This run uses the ASAP7 PDK with modified .lib files. The gates' delay, capacitance and power values were changed, so the results differ from those of the original ASAP7. The other PDK files (.lef, .gds, wire RC) are unchanged.

`config.mk`:
```
export PLATFORM = asap7
export DESIGN_NAME = prio_encoder_ctrl
export DESIGN_NICKNAME = d
export VERILOG_FILES = /design/src/rtl/prio_encoder_ctrl.sv
export SDC_FILE = /design/constraint.sdc
export NUM_CORES = 1
export LEC_CHECK = 0
export BUFFER_PORTS_ARGS = -buffer_cell BUFx2_ASAP7_75t_R
export CAP_MARGIN = 0
export CELL_PAD_IN_SITES_DETAIL_PLACEMENT = 1
export CELL_PAD_IN_SITES_GLOBAL_PLACEMENT = 2
export CORE_MARGIN = 0.75
export CORE_UTILIZATION = 30
export CORNER = TC
export DETAILED_ROUTE_END_ITERATION = 10
export PLACE_DENSITY_LB_ADDON = 0.05
export SYNTH_ARGS = -nofsm -noshare
export SYNTH_HDL_FRONTEND = slang
export SYNTH_SLANG_ARGS = --single-unit
export TC_NLDM_LIB_FILES = /design/modified/asap7sc7p5t_AO_RVT_TT_nldm_211120.lib /design/modified/asap7sc7p5t_INVBUF_RVT_TT_nldm_220122.lib /design/modified/asap7sc7p5t_OA_RVT_TT_nldm_211120.lib /design/modified/asap7sc7p5t_SIMPLE_RVT_TT_nldm_211120.lib /design/modified/asap7sc7p5t_SEQ_RVT_TT_nldm_220123.lib
```
`constraint.sdc`:
```
# times in ps, capacitances in fF
create_clock -name clk -period 270 [get_ports clk]
set_input_delay 40.5 -clock clk [delete_from_list [all_inputs] [get_ports clk]]
set_output_delay 40.5 -clock clk [all_outputs]
set_load 5 [all_outputs]
```
`src/rtl/prio_encoder_ctrl.sv`:
```
// Sequencer/arbiter above a bank of prio_support channels: broadcasts init/setup,
// then grants the lowest-index channel with data and issues {index, addr} reads.
module prio_encoder_ctrl #(
   parameter int NCH          = 8,
   parameter int CW           = 3,
   parameter int AW           = 6,
   parameter int SETUP_CYCLES = 3
) (
   input  logic              clk,
   input  logic              rst_n,
   input  logic              start,
   input  logic [NCH-1:0]    has_dat,
   input  logic [NCH*AW-1:0] addr_in,
   output logic              init,
   output logic              setup,
   output logic [NCH-1:0]    sel,
   output logic [CW+AW-1:0]  rd_addr,
   output logic              rd_en,
   output logic              busy,
   output logic              done
);

   localparam logic [2:0] S_IDLE  = 3'd0;
   localparam logic [2:0] S_INIT  = 3'd1;
   localparam logic [2:0] S_SETUP = 3'd2;
   localparam logic [2:0] S_RUN   = 3'd3;
   localparam logic [2:0] S_DONE  = 3'd4;

   localparam int CNTW = ($clog2(SETUP_CYCLES) > 0) ? $clog2(SETUP_CYCLES) : 1;
   // INIT already accounts for one setup cycle, so SETUP runs SETUP_CYCLES-1 cycles.
   localparam logic [CNTW-1:0] SETUP_LOAD = CNTW'(SETUP_CYCLES - 2);

   logic [2:0]        state_reg, state_next;
   logic [CNTW-1:0]   cnt_reg, cnt_next;
   logic              zero_reg, zero_next;
   logic              init_reg, init_next;
   logic              setup_reg, setup_next;
   logic [NCH-1:0]    sel_reg, sel_next;
   logic [CW+AW-1:0]  rd_addr_reg, rd_addr_next;
   logic              rd_en_reg, rd_en_next;
   logic              busy_reg, busy_next;
   logic              done_reg, done_next;

   logic [AW-1:0]     addr_arr [NCH];
   logic [NCH-1:0]    grant;
   logic [CW-1:0]     sel_idx;
   logic [AW-1:0]     sel_addr;

   genvar gi;
   generate
      for (gi = 0; gi < NCH; gi++) begin : g_unpack
         assign addr_arr[gi] = addr_in[gi*AW +: AW];
      end
   endgenerate

   // Two's-complement trick isolates the lowest set bit: strict fixed priority.
   assign grant = has_dat & (~has_dat + NCH'(1));

   always_comb begin
      sel_idx  = '0;
      sel_addr = '0;
      for (int i = 0; i < NCH; i++) begin
         if (sel_reg[i]) begin
            sel_idx  = sel_idx | CW'(i);
            sel_addr = sel_addr | addr_arr[i];
         end
      end
   end

   always_comb begin
      state_next   = state_reg;
      cnt_next     = cnt_reg;
      zero_next    = zero_reg;
      init_next    = 1'b0;
      setup_next   = setup_reg;
      sel_next     = sel_reg;
      rd_addr_next = rd_addr_reg;
      rd_en_next   = 1'b0;
      busy_next    = busy_reg;
      done_next    = 1'b0;
      case (state_reg)
         S_IDLE: begin
            sel_next = '0;
            if (start) begin
               state_next = S_INIT;
               init_next  = 1'b1;
               setup_next = 1'b1;
               busy_next  = 1'b1;
            end
         end
         S_INIT: begin
            state_next = S_SETUP;
            setup_next = 1'b1;
            cnt_next   = SETUP_LOAD;
         end
         S_SETUP: begin
            if (cnt_reg == '0) begin
               state_next = S_RUN;
               setup_next = 1'b0;
               zero_next  = 1'b0;
            end else begin
               cnt_next = cnt_reg - CNTW'(1);
            end
         end
         S_RUN: begin
            sel_next   = grant;
            rd_en_next = |(sel_reg & has_dat);
            if (rd_en_next) begin
               rd_addr_next = {sel_idx, sel_addr};
            end
            if (has_dat == '0) begin
               zero_next = 1'b1;
               if (zero_reg) begin
                  state_next = S_DONE;
                  done_next  = 1'b1;
                  sel_next   = '0;
                  rd_en_next = 1'b0;
               end
            end else begin
               zero_next = 1'b0;
            end
         end
         S_DONE: begin
            state_next = S_IDLE;
            busy_next  = 1'b0;
            sel_next   = '0;
         end
         default: begin
            state_next = S_IDLE;
            setup_next = 1'b0;
            busy_next  = 1'b0;
            sel_next   = '0;
         end
      endcase
   end

   always_ff @(posedge clk or negedge rst_n) begin
      if (!rst_n) begin
         state_reg   <= S_IDLE;
         cnt_reg     <= '0;
         zero_reg    <= 1'b0;
         init_reg    <= 1'b0;
         setup_reg   <= 1'b0;
         sel_reg     <= '0;
         rd_addr_reg <= '0;
         rd_en_reg   <= 1'b0;
         busy_reg    <= 1'b0;
         done_reg    <= 1'b0;
      end else begin
         state_reg   <= state_next;
         cnt_reg     <= cnt_next;
         zero_reg    <= zero_next;
         init_reg    <= init_next;
         setup_reg   <= setup_next;
         sel_reg     <= sel_next;
         rd_addr_reg <= rd_addr_next;
         rd_en_reg   <= rd_en_next;
         busy_reg    <= busy_next;
         done_reg    <= done_next;
      end
   end

   assign init    = init_reg;
   assign setup   = setup_reg;
   assign sel     = sel_reg;
   assign rd_addr = rd_addr_reg;
   assign rd_en   = rd_en_reg;
   assign busy    = busy_reg;
   assign done    = done_reg;

endmodule

```
`asap7_excerpts/config.mk`:
```
# Excerpt of asap7/config.mk
# A value set with ?= is a default, which the design's own settings replace.
export DONT_USE_CELLS          = *x1p*_ASAP7* *xp*_ASAP7*
export DONT_USE_CELLS          += SDF* ICG*
export IO_PLACER_H             ?= M4
export IO_PLACER_V             ?= M5
export PLACE_DENSITY ?= 0.60
export MIN_ROUTING_LAYER       ?= M2
export MIN_CLK_ROUTING_LAYER   ?= M4
export MAX_ROUTING_LAYER       ?= M7
```
`asap7_excerpts/tech.lef`:
```
# Excerpt of asap7/lef/asap7_tech_1x_201209.lef
LAYER M2
  TYPE ROUTING ;
  DIRECTION HORIZONTAL ;
  WIDTH 0.018 ;
  PITCH 0.045 0.036 ;
END M2
LAYER M3
  TYPE ROUTING ;
  DIRECTION VERTICAL ;
  PITCH 0.036 ;
  WIDTH 0.018 ;
END M3
LAYER M4
  TYPE ROUTING ;
  DIRECTION HORIZONTAL ;
  PITCH 0.048 ;
  WIDTH 0.024 ;
END M4
LAYER M5
  TYPE ROUTING ;
  DIRECTION VERTICAL ;
  PITCH 0.048 ;
  WIDTH 0.024 ;
END M5
LAYER M6
  TYPE ROUTING ;
  DIRECTION HORIZONTAL ;
  PITCH 0.064 ;
  WIDTH 0.032 ;
END M6
LAYER M7
  TYPE ROUTING ;
  DIRECTION VERTICAL ;
  PITCH 0.064 ;
  WIDTH 0.032 ;
  TYPE ROUTING ;
  DIRECTION VERTICAL ;
END M7
# Excerpt of asap7/lef/asap7sc7p5t_28_R_1x_220121a.lef
SITE asap7sc7p5t
  CLASS CORE ;
  SIZE 0.054 BY 0.270 ;
END asap7sc7p5t
```
`asap7_excerpts/setRC.tcl`:
```
# Excerpt of asap7/setRC.tcl
# Resistance in kohm and capacitance in fF, per um of wire. Final timing uses extracted values instead.
set_layer_rc -layer M2 -resistance 4.62311E-02 -capacitance 1.84542E-01
set_layer_rc -layer M3 -resistance 3.63251E-02 -capacitance 1.53955E-01
set_layer_rc -layer M4 -resistance 2.03083E-02 -capacitance 1.89434E-01
set_layer_rc -layer M5 -resistance 1.93005E-02 -capacitance 1.71593E-01
set_layer_rc -layer M6 -resistance 1.18619E-02 -capacitance 1.76146E-01
set_layer_rc -layer M7 -resistance 1.25311E-02 -capacitance 1.47030E-01
set_wire_rc -signal -resistance 3.23151E-02 -capacitance 1.73323E-01
set_wire_rc -clock -resistance 5.13971E-02 -capacitance 1.44549E-01
```
`asap7_excerpts/modified/cells.lib`:
```
/* modified .lib: these are not the original PDK's values */
/* Excerpt of the modified library that the flow read. It holds, for a selection of cell families,
   the type with the most total area after synthesis. Some cells of the worst setup path after
   synthesis are included. Delay tables are given for some arcs of that path, cut to the rows and
   columns near its slews and loads. Of an arc's conditions, only those that set its delay on the
   path are kept. Further tables are examples, with their first few index points only. All files
   have the units and conditions of the first. Everything else is left out. */
/* /design/modified/asap7sc7p5t_AO_RVT_TT_nldm_211120.lib (modified) */
library (asap7sc7p5t_AO_RVT_TT_nldm_211120) {
  delay_model : table_lookup;
  capacitive_load_unit (1,ff);
  leakage_power_unit : "1pW";
  time_unit : "1ps";
  voltage_unit : "1V";
  nom_voltage : 0.7;
  lu_table_template (delay_template_7x7_x1) {
    variable_1 : input_net_transition;
    variable_2 : total_output_net_capacitance;
  }
  power_lut_template (power_template_7x7_x1) {
    variable_1 : input_transition_time;
    variable_2 : total_output_net_capacitance;
  }
  cell (AO22x1_ASAP7_75t_R) {
    area : 0.13122;
    leakage_power () {
      value : 80.0627;
    }
    pin (Y) {
      direction : output;
      function : "(A1 * A2) + (B1 * B2)";
      max_capacitance : 46.08;
      timing () {
        related_pin : "B2";
        timing_sense : positive_unate;
        timing_type : combinational;
        when : "(!A1 * A2 * B1)";
        cell_fall (delay_template_7x7_x1) {
          index_1 ("10, 20");
          index_2 ("0.72, 1.44, 2.88");
          values ( \
            "27.3539, 30.9029, 37.0423", \
            "30.7763, 34.3274, 40.3369" \
          );
        }
      }
      internal_power () {
        related_pin : "B2";
        when : "(!A1 * !A2 * B1)";
        rise_power (power_template_7x7_x1) {
          index_1 ("5, 10, 20");
          index_2 ("0.72, 1.44, 2.88");
          values ( \
            "0.0612119, 0.0637206, 0.0660947", \
            "0.0595428, 0.0617954, 0.0642227", \
            "0.0567218, 0.0582046, 0.0604591" \
          );
        }
      }
    }
    pin (A1) {
      direction : input;
      capacitance : 0.414347;
    }
    pin (A2) {
      direction : input;
      capacitance : 0.453519;
    }
    pin (B1) {
      direction : input;
      capacitance : 0.440595;
    }
    pin (B2) {
      direction : input;
      capacitance : 0.470021;
    }
  }
}
/* /design/modified/asap7sc7p5t_INVBUF_RVT_TT_nldm_220122.lib (modified) */
library (asap7sc7p5t_INVBUF_RVT_TT_nldm_211120) {
  lu_table_template (delay_template_7x7_x1) {
    variable_1 : input_net_transition;
    variable_2 : total_output_net_capacitance;
  }
  power_lut_template (power_template_7x7_x1) {
    variable_1 : input_transition_time;
    variable_2 : total_output_net_capacitance;
  }
  cell (BUFx6f_ASAP7_75t_R) {
    area : 0.1458;
    leakage_power () {
      value : 384.716;
    }
    pin (Y) {
      direction : output;
      function : "A";
      max_capacitance : 184.32;
      timing () {
        related_pin : "A";
        timing_sense : positive_unate;
        timing_type : combinational;
        cell_fall (delay_template_7x7_x1) {
          index_1 ("5, 10, 20, 40");
          index_2 ("2.88, 5.76, 11.52");
          values ( \
            "16.1729, 18.4664, 22.3014", \
            "18.0395, 20.3349, 24.1777", \
            "21.6856, 23.9485, 27.7916", \
            "27.8192, 30.1943, 34.171" \
          );
        }
      }
    }
    pin (A) {
      direction : input;
      capacitance : 1.09461;
    }
  }
  cell (INVx1_ASAP7_75t_R) {
    area : 0.04374;
    leakage_power () {
      value : 45.5313;
    }
    pin (Y) {
      direction : output;
      function : "!A";
      max_capacitance : 46.08;
      internal_power () {
        related_pin : "A";
        rise_power (power_template_7x7_x1) {
          index_1 ("5, 10");
          index_2 ("0.72, 1.44, 2.88");
          values ( \
            "0.0875347, 0.089825, 0.0913723", \
            "0.0836906, 0.0858514, 0.086513" \
          );
        }
      }
    }
    pin (A) {
      direction : input;
      capacitance : 0.582732;
    }
  }
  cell (INVx4_ASAP7_75t_R) {
    area : 0.08748;
    pin (Y) {
      direction : output;
      function : "!A";
      max_capacitance : 184.32;
      timing () {
        related_pin : "A";
        timing_sense : negative_unate;
        timing_type : combinational;
        cell_fall (delay_template_7x7_x1) {
          index_1 ("20, 40, 80");
          index_2 ("2.88, 5.76, 11.52, 23.04");
          values ( \
            "7.45931, 10.057, 14.0553, 21.3394", \
            "9.76945, 13.4019, 18.7813, 26.9424", \
            "12.7179, 17.7456, 25.2133, 36.1136" \
          );
        }
      }
    }
    pin (A) {
      direction : input;
      capacitance : 2.19626;
    }
  }
}
/* /design/modified/asap7sc7p5t_OA_RVT_TT_nldm_211120.lib (modified) */
library (asap7sc7p5t_OA_RVT_TT_nldm_211120) {
  lu_table_template (delay_template_7x7_x1) {
    variable_1 : input_net_transition;
    variable_2 : total_output_net_capacitance;
  }
  cell (OA21x2_ASAP7_75t_R) {
    area : 0.10206;
    leakage_power () {
      value : 112.028;
    }
    pin (Y) {
      direction : output;
      function : "(A1 * B) + (A2 * B)";
      max_capacitance : 92.16;
      timing () {
        related_pin : "A1";
        timing_sense : positive_unate;
        timing_type : combinational;
        cell_rise (delay_template_7x7_x1) {
          index_1 ("10, 20, 40");
          index_2 ("1.44, 2.88");
          values ( \
            "19.6199, 22.8174", \
            "22.4919, 25.6409", \
            "27.336, 30.5531" \
          );
        }
      }
    }
    pin (A1) {
      direction : input;
      capacitance : 0.449294;
    }
    pin (A2) {
      direction : input;
      capacitance : 0.473762;
    }
    pin (B) {
      direction : input;
      capacitance : 0.46385;
    }
  }
}
/* /design/modified/asap7sc7p5t_SIMPLE_RVT_TT_nldm_211120.lib (modified) */
library (asap7sc7p5t_SIMPLE_RVT_TT_nldm_211120) {
  lu_table_template (delay_template_7x7_x1) {
    variable_1 : input_net_transition;
    variable_2 : total_output_net_capacitance;
  }
  cell (AND2x2_ASAP7_75t_R) {
    area : 0.08748;
    leakage_power () {
      value : 64.408;
    }
    pin (Y) {
      direction : output;
      function : "(A * B)";
      max_capacitance : 92.16;
      timing () {
        related_pin : "A";
        timing_sense : positive_unate;
        timing_type : combinational;
        cell_rise (delay_template_7x7_x1) {
          index_1 ("5, 10, 20");
          index_2 ("1.44, 2.88");
          values ( \
            "13.9313, 16.5003", \
            "14.7997, 17.3609", \
            "16.4548, 19.0116" \
          );
        }
      }
    }
    pin (A) {
      direction : input;
      capacitance : 0.550992;
    }
    pin (B) {
      direction : input;
      capacitance : 0.600007;
    }
  }
  cell (NAND2x1_ASAP7_75t_R) {
    area : 0.08748;
    leakage_power () {
      value : 53.8289;
    }
    pin (Y) {
      direction : output;
      function : "(!A) + (!B)";
      max_capacitance : 46.08;
    }
    pin (A) {
      direction : input;
      capacitance : 1.0595;
    }
    pin (B) {
      direction : input;
      capacitance : 1.05965;
    }
  }
  cell (NAND2x2_ASAP7_75t_R) {
    area : 0.1458;
    pin (Y) {
      direction : output;
      function : "(!A) + (!B)";
      max_capacitance : 92.16;
      timing () {
        related_pin : "B";
        timing_sense : negative_unate;
        timing_type : combinational;
        cell_rise (delay_template_7x7_x1) {
          index_1 ("10, 20");
          index_2 ("5.76, 11.52");
          values ( \
            "21.9135, 35.1343", \
            "25.9936, 39.1568" \
          );
        }
      }
    }
    pin (A) {
      direction : input;
      capacitance : 2.05659;
    }
    pin (B) {
      direction : input;
      capacitance : 2.18229;
    }
  }
  cell (NOR2x1_ASAP7_75t_R) {
    area : 0.08748;
    leakage_power () {
      value : 57.444;
    }
    pin (Y) {
      direction : output;
      function : "(!A * !B)";
      max_capacitance : 46.08;
      timing () {
        related_pin : "A";
        timing_sense : negative_unate;
        timing_type : combinational;
        cell_rise (delay_template_7x7_x1) {
          index_1 ("5, 10, 20");
          index_2 ("0.72, 1.44");
          values ( \
            "7.31197, 9.52236", \
            "8.49657, 10.7244", \
            "10.3774, 12.8564" \
          );
        }
      }
    }
    pin (A) {
      direction : input;
      capacitance : 1.05143;
    }
    pin (B) {
      direction : input;
      capacitance : 1.06804;
    }
  }
  cell (OR4x1_ASAP7_75t_R) {
    area : 0.10206;
    leakage_power () {
      value : 45.3017;
    }
    pin (Y) {
      direction : output;
      function : "(A) + (B) + (C) + (D)";
      max_capacitance : 46.08;
      timing () {
        related_pin : "D";
        timing_sense : positive_unate;
        timing_type : combinational;
        cell_fall (delay_template_7x7_x1) {
          index_1 ("10, 20");
          index_2 ("0.72, 1.44");
          values ( \
            "26.7561, 29.6374", \
            "28.0798, 30.976" \
          );
        }
      }
    }
    pin (A) {
      direction : input;
      capacitance : 0.524634;
    }
    pin (B) {
      direction : input;
      capacitance : 0.485632;
    }
    pin (C) {
      direction : input;
      capacitance : 0.482044;
    }
    pin (D) {
      direction : input;
      capacitance : 0.499164;
    }
  }
  cell (TIEHIx1_ASAP7_75t_R) {
    area : 0.04374;
    leakage_power () {
      value : 0.824223;
    }
    pin (H) {
      direction : output;
      function : "1";
    }
  }
  cell (XOR2x2_ASAP7_75t_R) {
    area : 0.16038;
    leakage_power () {
      value : 172.292;
    }
    pin (Y) {
      direction : output;
      function : "(A * !B) + (!A * B)";
      max_capacitance : 92.16;
      timing () {
        related_pin : "A";
        timing_sense : positive_unate;
        timing_type : combinational;
        when : "!B";
        cell_rise (delay_template_7x7_x1) {
          index_1 ("5, 10");
          index_2 ("1.44, 2.88, 5.76");
          values ( \
            "26.8769, 31.4351, 39.2471", \
            "28.2844, 32.8394, 40.6513" \
          );
        }
      }
    }
    pin (A) {
      direction : input;
      capacitance : 0.985296;
    }
    pin (B) {
      direction : input;
      capacitance : 1.04007;
    }
  }
}
/* /design/modified/asap7sc7p5t_SEQ_RVT_TT_nldm_220123.lib (modified) */
library (asap7sc7p5t_SEQ_RVT_TT_nldm_220123) {
  lu_table_template (delay_template_7x7) {
    variable_1 : input_net_transition;
    variable_2 : total_output_net_capacitance;
  }
  power_lut_template (passive_power_template_7x1) {
    variable_1 : input_transition_time;
  }
  cell (DFFASRHQNx1_ASAP7_75t_R) {
    area : 0.37908;
    leakage_power () {
      value : 262.585;
    }
    pin (QN) {
      direction : output;
      function : "IQN";
      max_capacitance : 46.08;
      timing () {
        related_pin : "CLK";
        timing_sense : non_unate;
        timing_type : rising_edge;
        cell_rise (delay_template_7x7) {
          index_1 ("5, 10");
          index_2 ("2.88, 5.76");
          values ( \
            "45.5011, 55.3761", \
            "46.7113, 56.5869" \
          );
        }
      }
    }
    pin (CLK) {
      direction : input;
      capacitance : 0.388835;
      internal_power () {
        when : "(!D * !RESETN * !SETN * !QN)";
        rise_power (passive_power_template_7x1) {
          index_1 ("5, 10");
          values ( \
            "0.20026, 0.198081" \
          );
        }
      }
    }
    pin (D) {
      direction : input;
      capacitance : 0.47181;
    }
    pin (RESETN) {
      direction : input;
      capacitance : 0.621424;
    }
    pin (SETN) {
      direction : input;
      capacitance : 0.906738;
    }
    ff (IQN,IQNN) {
      clear : "!SETN";
      clocked_on : "CLK";
      next_state : "!D";
      preset : "!RESETN";
    }
  }
}
```
Results with the modified .lib:
### Use of the excerpt's cells after synthesis

Cells by type
* DFFASRHQNx1: number 28, total area 10.614 um2
* AO22x1: number 30, total area 3.937 um2
* INVx1: number 24, total area 1.050 um2
* OA21x2: number 7, total area 0.714 um2
* OR4x1: number 7, total area 0.714 um2
* AND2x2: number 5, total area 0.437 um2
* NOR2x1: number 5, total area 0.437 um2
* BUFx6f: number 2, total area 0.292 um2
* NAND2x1: number 3, total area 0.262 um2
* INVx4: number 2, total area 0.175 um2
* XOR2x2: number 1, total area 0.160 um2
* NAND2x2: number 1, total area 0.146 um2
* TIEHIx1: number 1, total area 0.044 um2
* other types (18): number 53, total area 5.438 um2
* all cells: number 169, total area 24.422 um2

### Slew, load and delay along the worst setup path after synthesis

Ideal clock, no wire load.

* path kind: register to register
* clock arrival at the launching flip-flop: 0.0 ps

Arcs
* DFFASRHQNx1: pins CLK -> QN, edge in and out rise -> rise, slew at the input 0.0 ps, load capacitance 3.55 fF, cell delay 46.6 ps, arrival at the output 46.6 ps
* INVx4: pins A -> Y, edge in and out rise -> fall, slew at the input 31.4 ps, load capacitance 8.62 fF, cell delay 14.3 ps, arrival at the output 60.9 ps
* AO22x1: pins B2 -> Y, edge in and out fall -> fall, slew at the input 16.4 ps, load capacitance 0.50 fF, cell delay 28.5 ps, arrival at the output 89.4 ps
* OR4x1: pins D -> Y, edge in and out fall -> fall, slew at the input 10.7 ps, load capacitance 1.09 fF, cell delay 28.3 ps, arrival at the output 117.7 ps
* BUFx6f: pins A -> Y, edge in and out fall -> fall, slew at the input 11.9 ps, load capacitance 7.84 fF, cell delay 22.4 ps, arrival at the output 140.1 ps
* NAND2x2: pins B -> Y, edge in and out fall -> rise, slew at the input 13.9 ps, load capacitance 5.82 fF, cell delay 23.6 ps, arrival at the output 163.8 ps
* OA21x2: pins A1 -> Y, edge in and out rise -> rise, slew at the input 37.1 ps, load capacitance 0.47 fF, cell delay 24.5 ps, arrival at the output 188.3 ps

* data arrival time: 188.3 ps
* required time: 257.0 ps
* path slack: 68.7 ps

Results with the modified .lib:
==> summary.txt <==
CTS
  – TritonCTS Buffers: 3
  – CTS tree: built
  – Post_cts resized: 0
  – Clock sink count: 28
  – Skew-Pair Late Insertion Delay: 52 ps
  – Postcts setup bufs: 0
  – Root buf cell: BUFx2
  – Reg clk slew, reported paths: 45 ps
  – H-tree Lvls: 1
  – Clock buffer depth: 2
  – Cts hold-fix bufs: 0

Detailed routing
  – Vias/cell: about 6.2
  – Drt drc: 0
  – Drt wl/cell: 2.01 um
  – Post-DRT Antenna Nets: 0
  – DRT Wirelength: 692 um
  – Initial drt markers: 23
  – First drt pass iteration count: 2
  – Via count: 2143

Critical path
  – Critical path data required time: 307 ps
  – Critical Path Source: sel[4]
  – CP max stage delay: around 56 ps
  – Worst reg2reg path depth: 6
  – Critical path fanouts, max: 9
  – R2r setup slk: 61 ps
  – Element type at the critical path end: register
  – Reg2Reg Launch Point: sel[4]
  – CP Cell Sequence: INVx3 > AO22x1 > OR4x1 > BUFx3 > AND3x1 > AOI21x1
  – Crit path launch type: register
  – Kind of critical path: reg2reg
  – Worst EP arrival: 246 ps
  – Slowest-stage cell, CP: DFFASRHQNx1
  – RR Endpoint: rd_addr[7]
  – Crit path to: rd_addr[7]

Floorplanning
  – Die Y: 10.5 um
  – # IOs: 81
  – Num rows: 33
  – Placeable Area: ~80 um2
  – Die W: between 10 and 15 um
  – Initial Util: 30.6%
  – DIE AREA: 111 um2

Global routing
  – Overflow after GRT: 0
  – Global-route wire length before repair: 1060 um
  – GRT Util Overall: 7.69%
  – Vias in the first global route: ~2100
  – Largest net degree at the start of global routing: 29

STA
  – Final setup viols: 0
  – Final TNS setup: 0 ps
  – Worst Skew: 5.89 ps
  – Final Slew Violations: 0
  – Worst hold slack: 8.35 ps
  – Fmax: 4780 MHz
  – RSZ-0062 raised after global routing: no
  – Final worst-path cycle share: 77.5%
  – Hold Vio Cnt, Final: 0
  – Slew @ Worst Pin: between 100 and 150 ps
  – Crit path time final: 209 ps
  – Relative slew slack: around 64%

Placement
  – DPL Wire Length: 556 um
  – GP Congestion: 0.565
  – Placed cells: 340
  – Port buffer count: 80

Cells and area
  – Max reg flops: 9
  – Post-layout util: 41.7%
  – Final Net Count: 338
  – Fillers: 549
  – Final non-filler cell total: 344
  – Layout cell share with drive strength beyond 1: between 40% and 50%
  – Area delta synth->final: 36.5%
  – N_diodes: 0

Logic synthesis
  – Cell accounting for the most synthesized area: DFFASRHQNx1
  – Distinct cells, synth: 31
  – Syn_area_per_cell: roughly 0.14 um2
  – Area contributors post-synth: DFFASRHQNx1 43%, AO22x1 16%, AO21x1 4.3%
  – Asr flop ratio synth: 100%
  – Seq/Total Area, Yosys: 43.5%
  – Syn Inst Count: 169
  – Top FF cell, synth: DFFASRHQNx1
  – FF+latch count, synth: 28
  – Syn. warnings: 1
  – Synthesized area: 24.4 um2
  – Post-synth top area share: 43.5%

Power and ir drop
  – Leak: 0.0183 uW
  – Max VDD drop: between 0.004 and 0.005 V
  – Pwr/cell area: 15900 nW/um2
  – Power Total: between 500 and 600 uW

Outcome
  – Status: completed

Run
  – Maxcap violations: 0

Worst hold path
  – HP Class: in2async
## metrics by stage
| stage | setup slack, ps | area, um2 |
|---|---|---|
| finish | 60.7 | 33.3 |
| global route | 53.6 | 33.3 |
| CTS | 62.1 | 33.3 |
| detailed placement | 66.1 | 33.0 |
| global placement | 66.7 | 33.0 |
| floorplan | 68.7 | 25.6 |
## kinds of logic after synthesis
logic type | Yosys count | synth area share (%)
AOI/OAI and AO/OA | 64 | 30.7
xor gates and xnor gates | 1 | 0.657
buffers and inverters | 37 | 9.25
DFF | 28 | 43.5
other | 1 | 0.179
and+or+nand+nor | 38 | 15.7
## placed cells by master, fill, tap and decap left out, drive strengths merged, types with 2 or more instances in the layout
cell type,netlist,final
OR5,2,2
NOR2,5,5
DFFASRHQN,28,28
TIEHI,1,28
AO32,6,6
AND4,2,2
OR4,11,11
NAND2,4,4
AND2,5,5
OR2,2,2
OA21,7,7
AND3,6,6
AOI21,5,5
AO22,30,30
BUF,4,85
AO21,12,12
INV,33,34
## area by class of cell
type,count,area (um2),share of cell area [%]
Clock buffer,3,0.219,0.656
Clock inverter,1,0.0729,0.219
Inverter,33,1.76,5.29
Multi-Input combinational cell,103,11.5,34.5
Sequential cell,28,10.6,31.8
Tap cell,66,1.92,5.77
Tie cell,28,1.22,3.67
Timing Repair Buffer,82,6.01,18.0
## report_power, final
part | switching [uW] | internal, uW | total (uW)
clock network | 34.0 | 8.21 | 42.2
registers | 32.6 | 122 | 155
logic | 219 | 115 | 334
total | 286 | 245 | 531
## metal layers
layer	GRT usage, %	routed length, um
M7	0	0
M6	0	0
M5	3.45	53
M4	2.46	42
M3	15.2	327
M2	16.5	269
## critical path: cells and delay by family (launching register included)
family / cells / cell delay (ps)
DFF: 1 / 56
and+or+nand+nor: 2 / 51
buffers and inverters: 2 / 44
AOI/OAI and AO/OA: 2 / 41
## worst min-delay path by stage
stage / to / slack (ps) / cells past startpoint
floorplan: busy / 26 / 0
global placement: rd_addr[8] / 45 / 1
detailed placement: rd_addr[8] / 45 / 1
CTS: sel[4] / 8 / 3
global route: sel[4] / 6 / 3
finish: setup / 8 / 1
## cell usage after synthesis (2+ instances only)
| cell type | instances |
|---|---|
| AND2x2 | 5 |
| DFFASRHQNx1 | 28 |
| AO22x1 | 30 |
| INVx3 | 6 |
| AO32x1 | 6 |
| OR5x1 | 2 |
| OA21x2 | 7 |
| AOI21x1 | 5 |
| INVx4 | 2 |
| AND4x2 | 2 |
| OR4x1 | 7 |
| INVx1 | 24 |
| NOR2x1 | 5 |
| AO21x1 | 12 |
| AND3x1 | 5 |
| NAND2x1 | 3 |
| OR4x2 | 4 |
| OR2x2 | 2 |
| BUFx6f | 2 |
Power figures use the tool's default switching activity.
